==> config.mk <==
export PLATFORM = ihp-sg13g2
export DESIGN_NAME = sine_lut_scheduler
export DESIGN_NICKNAME = d
export VERILOG_FILES = /design/src/rtl/sine_sched_pkg.sv /design/src/rtl/sine_phase_acc.sv /design/src/rtl/sine_lut_scheduler.sv
export SDC_FILE = /design/constraint.sdc
export NUM_CORES = 1
export LEC_CHECK = 0
export ABC_AREA = 1
export BUFFER_PORTS_ARGS = -buffer_cell sg13g2_buf_2
export CAP_MARGIN = 5
export CORE_ASPECT_RATIO = 1.25
export CORE_MARGIN = 30
export CORE_UTILIZATION = 53
export DETAILED_ROUTE_END_ITERATION = 16
export PLACE_DENSITY = 0.78
export REMOVE_ABC_BUFFERS = 1
export SETUP_SLACK_MARGIN = 0.15
export SLEW_MARGIN = 20
export SYNTH_ARGS = -nofsm -noshare
export SYNTH_HDL_FRONTEND = slang
export SYNTH_HIERARCHICAL = 1
export SYNTH_SLANG_ARGS = --single-unit
==> constraint.sdc <==
create_clock -name clk -period 1.9 [get_ports clk]
set_input_delay 0.38 -clock clk [delete_from_list [all_inputs] [get_ports clk]]
set_output_delay 0.38 -clock clk [all_outputs]
set_load 0.1 [all_outputs]
==> src/rtl/sine_sched_pkg.sv <==
// rtl/sine_sched_pkg.sv - shared types, default widths and phase offsets for the sine LUT scheduler
//
// Purpose : FSM state encoding, default parameter widths and the 120/240 degree
//           address offsets, derived from the ROM address width.
// Ports   : none (package)
// Config  : optional phase_sync feature is selected by `SINE_PHASE_SYNC_EN
//           in the modules that import this package.

package sine_sched_pkg;

  localparam int PHASE_W_DEF = 32;
  localparam int ADDR_W_DEF  = 16;
  localparam int DATA_W_DEF  = 8;

  typedef enum logic [1:0] {
    IDLE = 2'd0,
    RD_A = 2'd1,
    RD_B = 2'd2,
    RD_C = 2'd3
  } state_t;

  // One third of the ROM address space, truncated: 0x5555 for a 16-bit address.
  function automatic logic [31:0] ofs_b(input int addr_w);
    logic [63:0] full;
    full = (64'd1 << addr_w) / 64'd3;
    return full[31:0];
  endfunction

  // Two thirds of the address space is exactly twice the truncated third (0xAAAA).
  function automatic logic [31:0] ofs_c(input int addr_w);
    return ofs_b(addr_w) << 1;
  endfunction

endpackage

==> src/rtl/sine_phase_acc.sv <==
// rtl/sine_phase_acc.sv - DDS phase accumulator with tuning word register and optional phase sync
//
// Purpose : holds tw_active and phase_acc; advances once per accepted tick and
//           presents the channel A ROM address for the round being started.
// Ports   : clk, rst        - clock, synchronous active-high reset
//           phase_sync      - (only with `SINE_PHASE_SYNC_EN) pulse that requests
//                             a restart from phase 0 at the next advance
//           tuning_word     - new phase increment
//           tw_load         - pulse: latch tuning_word into tw_active
//           advance         - pulse: a round is starting, step the accumulator
//           addr_a          - channel A address for the round starting on advance
// Config  : `SINE_PHASE_SYNC_EN adds the phase_sync input and pending flag.

module sine_phase_acc
  import sine_sched_pkg::*;
#(
  parameter int PHASE_W = PHASE_W_DEF,
  parameter int ADDR_W  = ADDR_W_DEF
) (
  input  logic               clk,
  input  logic               rst,
`ifdef SINE_PHASE_SYNC_EN
  input  logic               phase_sync,
`endif
  input  logic [PHASE_W-1:0] tuning_word,
  input  logic               tw_load,
  input  logic               advance,
  output logic [ADDR_W-1:0]  addr_a
);

  logic [PHASE_W-1:0] phase_acc;
  logic [PHASE_W-1:0] tw_active;
  logic               sync_now;

`ifdef SINE_PHASE_SYNC_EN
  logic sync_pend;

  // A sync pulse coincident with the advance takes effect on that same round.
  assign sync_now = sync_pend | phase_sync;

  always_ff @(posedge clk) begin
    if (rst) begin
      sync_pend <= 1'b0;
    end else if (advance) begin
      sync_pend <= 1'b0;
    end else if (phase_sync) begin
      sync_pend <= 1'b1;
    end
  end
`else
  assign sync_now = 1'b0;
`endif

  // The increment applied on an advance always uses the tw_active value held
  // before a coincident tw_load; the new word only affects later rounds.
  always_ff @(posedge clk) begin
    if (rst) begin
      phase_acc <= '0;
      tw_active <= '0;
    end else begin
      if (tw_load) begin
        tw_active <= tuning_word;
      end
      if (advance) begin
        phase_acc <= sync_now ? tw_active : phase_acc + tw_active;
      end
    end
  end

  // The round reads the pre-increment phase (or phase 0 on a sync).
  assign addr_a = sync_now ? '0 : phase_acc[PHASE_W-1 -: ADDR_W];

endmodule

==> src/rtl/sine_lut_scheduler.sv <==
// rtl/sine_lut_scheduler.sv - three-phase sine sample scheduler over a single async-read ROM port
//
// Purpose : on each accepted sample_tick, reads the sine ROM at the accumulator
//           phase and at +1/3 and +2/3 of the address space, then presents the
//           three samples together with a one-cycle samples_valid pulse.
// Ports   : clk, rst                 - clock, synchronous active-high reset
//           enable                   - gates acceptance of new ticks
//           sample_tick              - pulse: start a read round
//           tuning_word, tw_load     - phase increment and its load strobe
//           phase_sync               - (only with `SINE_PHASE_SYNC_EN) phase restart request
//           rom_addr, rom_data       - ROM address (registered) and same-cycle read data
//           sample_a/b/c             - channel samples, held between rounds
//           samples_valid            - pulse when sample_a/b/c update
//           busy                     - round in progress
//           tick_overrun             - sticky: a tick arrived while busy
// Config  : `SINE_PHASE_SYNC_EN adds the phase_sync input.

module sine_lut_scheduler
  import sine_sched_pkg::*;
#(
  parameter int PHASE_W = PHASE_W_DEF,
  parameter int ADDR_W  = ADDR_W_DEF,
  parameter int DATA_W  = DATA_W_DEF
) (
  input  logic               clk,
  input  logic               rst,
  input  logic               enable,
  input  logic               sample_tick,
  input  logic [PHASE_W-1:0] tuning_word,
  input  logic               tw_load,
`ifdef SINE_PHASE_SYNC_EN
  input  logic               phase_sync,
`endif
  output logic [ADDR_W-1:0]  rom_addr,
  input  logic [DATA_W-1:0]  rom_data,
  output logic [DATA_W-1:0]  sample_a,
  output logic [DATA_W-1:0]  sample_b,
  output logic [DATA_W-1:0]  sample_c,
  output logic               samples_valid,
  output logic               busy,
  output logic               tick_overrun
);

  localparam logic [ADDR_W-1:0] OFS_B = ADDR_W'(ofs_b(ADDR_W));
  localparam logic [ADDR_W-1:0] OFS_C = ADDR_W'(ofs_c(ADDR_W));

  state_t              state;
  logic [ADDR_W-1:0]   addr_a;
  logic [ADDR_W-1:0]   base_addr;
  logic [DATA_W-1:0]   cap_a;
  logic [DATA_W-1:0]   cap_b;
  logic                advance;

  assign advance = (state == IDLE) && sample_tick && enable;

  sine_phase_acc #(
    .PHASE_W (PHASE_W),
    .ADDR_W  (ADDR_W)
  ) u_phase_acc (
    .clk         (clk),
    .rst         (rst),
`ifdef SINE_PHASE_SYNC_EN
    .phase_sync  (phase_sync),
`endif
    .tuning_word (tuning_word),
    .tw_load     (tw_load),
    .advance     (advance),
    .addr_a      (addr_a)
  );

  // base_addr keeps channel A's address for the whole round because the
  // accumulator has already moved on by the time B and C are addressed.
  always_ff @(posedge clk) begin
    if (rst) begin
      state         <= IDLE;
      rom_addr      <= '0;
      base_addr     <= '0;
      cap_a         <= '0;
      cap_b         <= '0;
      sample_a      <= '0;
      sample_b      <= '0;
      sample_c      <= '0;
      samples_valid <= 1'b0;
      busy          <= 1'b0;
      tick_overrun  <= 1'b0;
    end else begin
      samples_valid <= 1'b0;

      // Ticks during a round are dropped regardless of enable.
      if (sample_tick && (state != IDLE)) begin
        tick_overrun <= 1'b1;
      end

      case (state)
        IDLE: begin
          if (advance) begin
            rom_addr  <= addr_a;
            base_addr <= addr_a;
            busy      <= 1'b1;
            state     <= RD_A;
          end
        end
        RD_A: begin
          cap_a    <= rom_data;
          rom_addr <= base_addr + OFS_B;
          state    <= RD_B;
        end
        RD_B: begin
          cap_b    <= rom_data;
          rom_addr <= base_addr + OFS_C;
          state    <= RD_C;
        end
        RD_C: begin
          sample_a      <= cap_a;
          sample_b      <= cap_b;
          sample_c      <= rom_data;
          samples_valid <= 1'b1;
          busy          <= 1'b0;
          state         <= IDLE;
        end
        default: begin
          state <= IDLE;
          busy  <= 1'b0;
        end
      endcase
    end
  end

endmodule

---- Yosys cells after proc, flatten, opt, wreduce, memory -nomap -nowiden ----
Cells that the tools add are included.
word-level totals
  register bits after elaboration ......... 141
  latch bits .............................. 0
  bits in writable memories ............... 0
  memory bits (read-only) ................. 0
  input bits .............................. 45
  output and inout bits ................... 43
  logic and storage cells ................. 37
  memories kept ........................... 0
cells by class
  $add $sub $neg .......................... 3
  $mul .................................... 0
  div/mod/pow operators ................... 0
  order comparisons ....................... 0
  eq/ne operators ......................... 4
  shift-type cells ........................ 0
  multiplexer cells ....................... 7
  bitwise gates (word level) .............. 0
  reductions and logical operators ........ 10
operators with widths
  operator                                              number
  case mux 16 bit (3 select lines)                      1
  adder 32 bit                                          1
  adder 16 x 15 -> 16 bit (second input constant)       1
  adder 16 bit (second input constant)                  1
  2-to-1 mux 16 bit                                     1
  case mux 2 bit (4 select lines)                       1
  AND reduction 2 bit                                   3
  equality test 2 bit (second input constant)           2
  nonzero test 2 bit                                    2
  logical AND 1 bit                                     3
  nonzero test 3 bit                                    1
  equality test 2 x 1 -> 1 bit (second input constant)  1
  logical NOT 2 bit                                     1
  2-to-1 mux 1 bit                                      2
  2-to-1 mux 2 bit                                      1
  != test 2 bit (second input constant)                 1
  case mux 1 bit (2 select lines)                       1

---- Depth between registers and ports, before layout ----
Gate-level depths: netlist (run 1).
  word-level depth ........................ 5
  depth in mapped cells ................... 35
  depth with buffers taken out ............ 35

---- Cells and area by module ----
The synthesis (run 1) kept the hierarchy.
modules (own cells, without submodules)
  module              times used  cells an instance  area an instance (um^2)  seq. area each (um^2)
  sine_phase_acc      1           541                7344.7                   3135.3
  sine_lut_scheduler  1           428                6780.4                   3772.1

---- Least setup slack after synthesis (run 1) ----
No wires, ideal clock.
  path type ............................... reg2reg
  from .................................... register u_phase_acc.tw_active[0]
  to ...................................... register u_phase_acc.phase_acc[31]
  setup time .............................. 0.123 ns
  arrival ................................. 1.912 ns
  required time ........................... 1.777 ns
  slack ................................... -0.135 ns
  stages on the path, launching flop included .. 36
  clock period less this slack ............ 2.035 ns
  path through ............................ dfrbpq_1 nand2_2 inv_2 a21oi_2 nand2_2 nand3_1 nand2_2 nand3_1 nand2_2 nand3_1 nand2_2 nand2_2 nand2_2 nand2_2 nand2_2 nand2_2 nand2_2 nand2_2 nand2_2 nand2_2 nand2_2 nand2_2 nand2_2 nand2_2 nand2_2 nand2_2 nand2_2 nand2_2 nand2_2 nand2_2 nand2_2 nand3_1 nand2_1 nand2_2 nand2_2 a21oi_2
between the ends
  word-level cells in the longest chain between the ends .. 1
ends and longest elaborated chain
  item                    line                  text
  start, declared         sine_phase_acc.sv:32  logic [PHASE_W-1:0] tw_active;
  start signal, assigned  sine_phase_acc.sv:62  tw_active <= tuning_word;
  adder 32 bit            sine_phase_acc.sv:65  phase_acc <= sync_now ? tw_active : phase_acc + tw_active;
  end signal, assigned    sine_phase_acc.sv:65
  end, declared           sine_phase_acc.sv:31  logic [PHASE_W-1:0] phase_acc;
Every way passes these cells.
A chain may end at the register's enable or synchronous reset.

---- Worst setup path in the final report (run 1) ----
  from .................................... register u_phase_acc.phase_acc[0]
  to ...................................... register u_phase_acc.phase_acc[5]
between the ends
  word-level cells in the longest chain between the ends .. 1
ends and longest elaborated chain
  item          line
  adder 32 bit  sine_phase_acc.sv:65
Every way passes these cells.

==> out/results.ini, run 1 <==
[status]
status=finished with violations
failed_checks=fanout limit, setup timing

[timing]
fin_skew_ns=0.006117
drv_slew=0
setup-violations-final=16
finalHoldViolCount=0
drv_fanout=1
period_minus_slack_ns=2.401
max-slew-margin-rel_pct=84.04
rsz0062_at_grt=yes
finalCritPeriodShare_pct=126.4
max_slew.worst_pin.slew_ns=0.4003
fmax_mhz=416.4
whs_ns=0.1820
finalWorstSetupSlack_ns=-0.5013

[critical_path]
r2r_cells=30
reg2reg_from=u_phase_acc/phase_acc[0]$_SDFFE_PP0P_
cp.required_ns=2.14
path_class=register to register
crit_path_end_kind=register
max_stage_delay_ns=0.19
r2r_slack_ns=-0.50
crit_path_start_kind=register
cp.arrival_ns=2.64
crit_top_cell=buf_1
crit_slowest_cell=dfrbpq_1
cp_max_fo=2
timing.rr.end=u_phase_acc/phase_acc[5]$_SDFFE_PP0P_

[global_routing]
antenna_found_initial=0
gr-total-overflow=0
busiest_layer=Metal2
grt_pass1_wl_um=45180
grt_pass1_vias=7319
grt_max_degree=17
grtUsageTotal_pct=7.606
grt_use_metal3_pct=11.13
globalRoutemetal2Util_pct=19.74
grtUsagemetal4_pct=0.5564

[route]
vias=7533
wirelength_um=29060
detail_route.wl_per_cell_um=20.66
firstDrtPassIters=5
drtIter0Drc=414
ant_nets=0
drc=0
viasPerCell=5.354

[layout]
instances_no_fill=1407
post-route-util_pct=70.65
area_growth_pct=31.98
layout-drive-gt1-share_pct=19.12
nets=1441
antennaDiodeCount=0

[floorplan]
die-area_sq_um=49960
start_util_pct=53.53
taps=0
fp.dieH_um=242.5
rows=48
die_x_um=206.0
io_pins=88
core_area_sq_um=26390

[placement]
dp_hpwl_um=20310
post-place-ws_ns=-0.2411
numPlacedInstances=1257
finalWeightedCongestion=0.5220
numPortBuffers=87

[synthesis]
yosys_register_bits=141
synth_top_area_share_pct=48.90
synth.most_common_cell=a21oi_1
synth_top_area_cell=dfrbpq_1
yosysWarnings=4
synth_area_sq_um=14130
ys.flop_type=dfrbpq_1
yosysUniqueCellTypes=25
yosys-top-cells-area=dfrbpq_1 (49%), a21oi_1 (11%), o21ai_1 (9.2%)
synth_area_per_cell_sq_um=14.58
syn-instance-count=969
synthTopCellsByCount=a21oi_1 (179), o21ai_1 (144), dfrbpq_1 (141), inv_1 (116), nand2_1 (79)
ys_seq_area_share_pct=48.90

[cts]
ctsHoldBuffers=0
cts_buffers=49
cts_tree=done
cts_max_level=5
clk_pin_slew_ns=0.03
root_buffer=buf_8
clock_sinks=141
cts_max_path_buffers=3
clk_latency_ns=0.37

[min_path]
holdCritPathClass=primary input to register
whs_path_depth=3
hp-start=tuning_word[31]
holdPathEnd=u_phase_acc/tw_active[31]$_SDFFE_PP0P_

[power_and_ir_drop]
max-vdd-ir-drop_mv=7.603
power.density_nw_per_um2=498.4
p_leak_nw=615.7
total_power_w=0.009291

[job]
maxCapViolCount=0

[power by group]
| part | total, W | switching [W] | internal [W] |
|---|---|---|---|
| clock | 0.00358 | 0.00107 | 0.00251 |
| sequential | 0.00447 | 0.000117 | 0.00435 |
| combinational | 0.00124 | 0.000859 | 0.000378 |
[sequential cells by signal, indices dropped and copies added, names as in the netlist, 2 cells and up]
signal / count
cap_b: 8
base_addr: 16
sample_c: 8
state: 2
u_phase_acc/phase_acc: 32
u_phase_acc/tw_active: 32
cap_a: 8
rom_addr: 16
sample_a: 8
sample_b: 8
[worst max-delay path: cells and delay by family (launching register included)]
| family | cells | cell delay (ns) |
|---|---|---|
| AOI/OAI and AO/OA | 3 | 0.21 |
| buffers and inverters | 22 | 1.48 |
| and+or+nand+nor | 5 | 0.41 |
| DFF | 1 | 0.19 |
[area by class of cell]
type                    instances  area (sq um)
multi-input cells             638          6022
fillers                      1235          7746
repair buffers                296          2370
inverters                     129         740.3
tie cells                     141          1023
flip-flops and latches        141          6913
clock buffers                  49          1504
clock inverters                13         70.76
[layer usage]
| metal | vias to the layer above | routed length, um |
|---|---|---|
| Metal4 | 2 | 1695 |
| Metal2 | 3274 | 15480 |
| Metal1 | 4011 | - |
| Metal3 | 246 | 11880 |
| Metal5 | - | 9 |
[how the worst max path moves through the flow]
stage / end / slack (ns) / from / cells past startpoint
finish: u_phase_acc/phase_acc[5]$_SDFFE_PP0P_ / -0.50 / u_phase_acc/phase_acc[0]$_SDFFE_PP0P_ / 30
detailed placement: u_phase_acc/phase_acc[31]$_SDFFE_PP0P_ / -0.24 / u_phase_acc/phase_acc[1]$_SDFFE_PP0P_ / 35
global route: u_phase_acc/phase_acc[21]$_SDFFE_PP0P_ / -0.65 / u_phase_acc/phase_acc[0]$_SDFFE_PP0P_ / 32
global placement: u_phase_acc/phase_acc[31]$_SDFFE_PP0P_ / -0.17 / u_phase_acc/phase_acc[1]$_SDFFE_PP0P_ / 35
floorplan: base_addr[12]$_SDFFE_PP0P_ / -1.24 / enable / 5
CTS: u_phase_acc/phase_acc[31]$_SDFFE_PP0P_ / -0.24 / u_phase_acc/phase_acc[0]$_SDFFE_PP0P_ / 35
[layout by cell type (no fill, tap or decap), drive strengths merged]
cell	instances
nand2b	27
a21o	1
buf	345
a221oi	9
a21oi	182
o21ai	144
and3	1
xnor2	14
a22oi	1
nor2	42
nor2b	8
xor2	20
nand3	30
inv	142
dfrbpq	141
nand2	153
nor3	6
tiehi	141
[cell families after synthesis]
| family | count (synthesis) | share of synthesized area [%] |
|---|---|---|
| buffers and inverters | 188 | 8.504 |
| AND/OR/NAND/NOR | 267 | 16.85 |
| AO/OA/AOI/OAI | 337 | 22.14 |
| XOR/XNOR | 34 | 3.494 |
| flip-flops | 141 | 48.90 |
| other | 2 | 0.1028 |
[per-stage QoR]
step / TNS, ns / cell area, sq um
3_3_place_gp: -0.5872 / 16350
3_5_place_dp: -0.9598 / 16350
4_1_cts: -2.110 / 18510
2_1_floorplan: -33.81 / 14670
5_1_grt: -7.927 / 18640
6_report: -4.999 / 18640
[repair_timing]
action,4_1_cts,5_1_grt
endpoints found under the setup margin,11,18
cloned,0,0
resized for setup,3,28
pin swaps,1,7
setup buffers,80,8
Note: power is estimated with default switching activity, not from simulation.
==> inputs of run 2 (changes only) <==
Settings changed: PLACE_DENSITY 0.78 to not set, PLACE_DENSITY_LB_ADDON set to 0.3.
==> run 2 against run 1 <==
Against the previous run: the run still ends with fanout limit, setup timing unresolved; first-iteration DRC count up 22%; largest cell class unchanged; final cell count unchanged; global-route usage is 0.33 points higher; sequential share of layout area shrank 0.16 points.
==> out/results.ini, run 2 (synthesized netlist as in run 1, its figures left out) <==
[timing]
max_slew.worst_pin.slew_ns=0.3652  ; was 0.4003 ns
setup-violations-final=17  ; was 16
period_minus_slack_ns=2.446  ; was 2.401 ns
finalHoldViolCount=0  ; unchanged
fin_skew_ns=0.008737  ; was 0.006117 ns
rsz0062_at_grt=yes  ; unchanged
finalCritPeriodShare_pct=128.7  ; was 126.4%
whs_ns=0.1818  ; was 0.1820 ns
finalWorstSetupSlack_ns=-0.5458  ; was -0.5013 ns
drv_slew=0  ; unchanged
max-slew-margin-rel_pct=85.43  ; was 84.04%
drv_fanout=1  ; unchanged
setup-tns-final_ns=-4.894  ; was -4.999 ns
fmax_mhz=408.9  ; was 416.4 MHz

[critical_path]
r2r_slack_ns=-0.55  ; was -0.50 ns
crit_path_start=u_phase_acc/tw_active[0]$_SDFFE_PP0P_  ; was u_phase_acc/phase_acc[0]$_SDFFE_PP0P_
crit_top_cell=buf_1  ; unchanged
r2r_cells=30  ; unchanged
crit_path_start_kind=register  ; unchanged
crit_buf_inv=23  ; was 22
crit_slowest_cell=dfrbpq_1  ; unchanged
cp-endpoint=u_phase_acc/phase_acc[4]$_SDFFE_PP0P_  ; was u_phase_acc/phase_acc[5]$_SDFFE_PP0P_
cp_max_fo=2  ; unchanged
max_stage_delay_ns=0.18  ; was 0.19 ns
cp_num_cells=30  ; unchanged
cp.arrival_ns=2.69  ; was 2.64 ns
crit_family=buffers and inverters  ; unchanged
crit_path_end_kind=register  ; unchanged
timing.rr.end=u_phase_acc/phase_acc[4]$_SDFFE_PP0P_  ; was u_phase_acc/phase_acc[5]$_SDFFE_PP0P_
cp.required_ns=2.14  ; about the same
reg2reg_from=u_phase_acc/tw_active[0]$_SDFFE_PP0P_  ; was u_phase_acc/phase_acc[0]$_SDFFE_PP0P_
path_class=register to register  ; unchanged

[layout]
post-route-util_pct=70.94  ; was 70.65%
area_growth_pct=32.54  ; was 31.98%
layout_commonest_cell=buf_1  ; unchanged
layout-drive-gt1-share_pct=19.05  ; was 19.12%
top_regs=u_phase_acc/phase_acc: 32 flops, u_phase_acc/tw_active: 32 flops  ; unchanged
final_cell_mix=buf_1 (183), a21oi_1 (175), o21ai_1 (144)  ; was buf_1 (182), a21oi_1 (178), o21ai_1 (144)
antennaDiodeCount=0  ; unchanged
nets=1441  ; unchanged
fin_area_sq_um=18720  ; was 18,640 sq um

[route]
vias=7717  ; was 7,533
detail_route.wl_per_cell_um=21.63  ; was 20.66 um
firstDrtPassIters=4  ; was 5
drc=0  ; unchanged
ant_nets=0  ; unchanged
wirelength_um=30440  ; was 29,060 um
drtIter0Drc=505  ; was 414
viasPerCell=5.485  ; was 5.354

[placement]
numPortBuffers=87  ; unchanged
dp_hpwl_um=20490  ; was 20,310 um
finalWeightedCongestion=0.5134  ; was 0.5220
postPlaceCellArea_sq_um=16380  ; was 16,350 sq um

[power_and_ir_drop]
seqPwrFrac_pct=47.9  ; was 48.1%
p_int_w=0.007258  ; was 0.007244 W
power.density_nw_per_um2=498.8  ; was 498.4 nW/um^2
max-vdd-ir-drop_mv=5.938  ; was 7.603 mV
combPwrFrac_pct=13.6  ; was 13.3%
p_clk_share_pct=38.6  ; about the same
p_leak_nw=607.6  ; was 615.7 nW
net-switching-power_w=0.002080  ; was 0.002046 W
netSwitchingFraction_pct=22.27  ; was 22.02%

[status]
failed_checks=fanout limit, setup timing  ; unchanged
status=finished with violations  ; unchanged

[floorplan]
die-area_sq_um=49960  ; unchanged
die_x_um=206.0  ; unchanged
taps=0  ; unchanged
start_util_pct=53.53  ; unchanged
rows=48  ; unchanged
io_pins=88  ; unchanged
core_area_sq_um=26390  ; unchanged
fp.dieH_um=242.5  ; unchanged

[global_routing]
grtUsagemetal4_pct=0.2473  ; was 0.5564%
grt_pass1_vias=7457  ; was 7,319
grt_max_degree=17  ; unchanged
grtUsageTotal_pct=7.938  ; was 7.606%
busiest_layer=Metal2  ; unchanged
grt_pass1_wl_um=46550  ; was 45,180 um
globalRoutemetal2Util_pct=21.14  ; was 19.74%
antenna_found_initial=0  ; unchanged
grt_use_metal3_pct=11.45  ; was 11.13%
gr-total-overflow=0  ; unchanged

[cts]
cts_buffers=49  ; unchanged
cts_max_path_buffers=3  ; unchanged
cts_max_level=5  ; unchanged
cts_tree=done  ; unchanged
clk_pin_slew_ns=0.03  ; about the same
clk_latency_ns=0.37  ; about the same
clock_sinks=141  ; unchanged
root_buffer=buf_8  ; unchanged

[job]
maxCapViolCount=0  ; unchanged

[min_path]
holdCritPathClass=primary input to register  ; unchanged

[run 2: cell types whose count changed in the layout (fill, tap and decap cells not counted)]
cell,previous run,this run
dfrbpq_2,3,2
buf_8,34,39
buf_2,113,107
dfrbpq_1,138,139
nand2_2,78,76
a21oi_1,178,175
a21oi_2,4,7
buf_1,182,183
nand2_1,75,77
[run 2: per-stage QoR]
stage / cells / total power, W / setup WS [ns]
2_1_floorplan: 1049 / 0.005320 / -1.236
3_3_place_gp: 1261 / 0.005639 / -0.1765
3_5_place_dp: 1261 / 0.005670 / -0.2561
4_1_cts: 1397 / 0.009309 / -0.2506
5_1_grt: 1407 / 0.009663 / -0.6883
6_report: 1407 / 0.009339 / -0.5458
[run 2: repair_timing]
| action | in CTS | in global routing |
|---|---|---|
| setup buffers | 74 | 10 |
| hold buffers | 0 | 0 |
| setup endpoints to repair | 12 | 19 |
| pin swaps | 0 | 4 |
| gates resized for setup | 6 | 29 |
[run 2: power by group through the flow]
stage | sequential (W) | clock [W] | combinational, W
after detailed placement | 0.00450 | 0 | 0.00117
after CTS | 0.00447 | 0.00363 | 0.00121
after global routing | 0.00449 | 0.00378 | 0.00139
after floorplan | 0.00474 | 0 | 0.000576
final | 0.00447 | 0.00360 | 0.00127
after global placement | 0.00449 | 0 | 0.00115
[run 2: worst reg2reg max path, delay by kind of cell (launching register included)]
family          cells  stage delay [ns]
compound gates      2             0.15
xor+xnor            1             0.09
buf+inv            23             1.63
flops               1             0.18
simple gates        4             0.28
[run 2: how the worst min path moves through the flow]
stage / slack, ns / cells past startpoint / to / startpoint
after detailed placement: 0.28 / 2 / sample_b[3]$_SDFFE_PP0P_ / cap_b[3]$_SDFFE_PP0P_
after global routing: 0.15 / 3 / u_phase_acc/tw_active[31]$_SDFFE_PP0P_ / tuning_word[31]
after floorplan: 0.27 / 2 / cap_b[0]$_SDFFE_PP0P_ / cap_b[0]$_SDFFE_PP0P_
after global placement: 0.28 / 2 / sample_b[6]$_SDFFE_PP0P_ / cap_b[6]$_SDFFE_PP0P_
after CTS: 0.17 / 3 / u_phase_acc/tw_active[31]$_SDFFE_PP0P_ / tuning_word[31]
final: 0.18 / 3 / u_phase_acc/tw_active[31]$_SDFFE_PP0P_ / tuning_word[31]
[run 2: cell type report]
class / instances / area [sq um]
Clock buffer: 49 / 1504
Sequential cell: 141 / 6911
Timing Repair Buffer: 296 / 2440
Tie cell: 141 / 1023
Clock inverter: 13 / 70.76
Inverter: 129 / 740.3
Fill cell: 1238 / 7668
Multi-Input combinational cell: 638 / 6031
[run 2: layer usage]
metal / vias to the layer above / part of all wire, % / routed length [um]
Metal5: - / 0.16 / 48
Metal4: 4 / 7.8 / 2377
Metal3: 329 / 40 / 12210
Metal2: 3355 / 52 / 15800
Metal1: 4029 / - / -
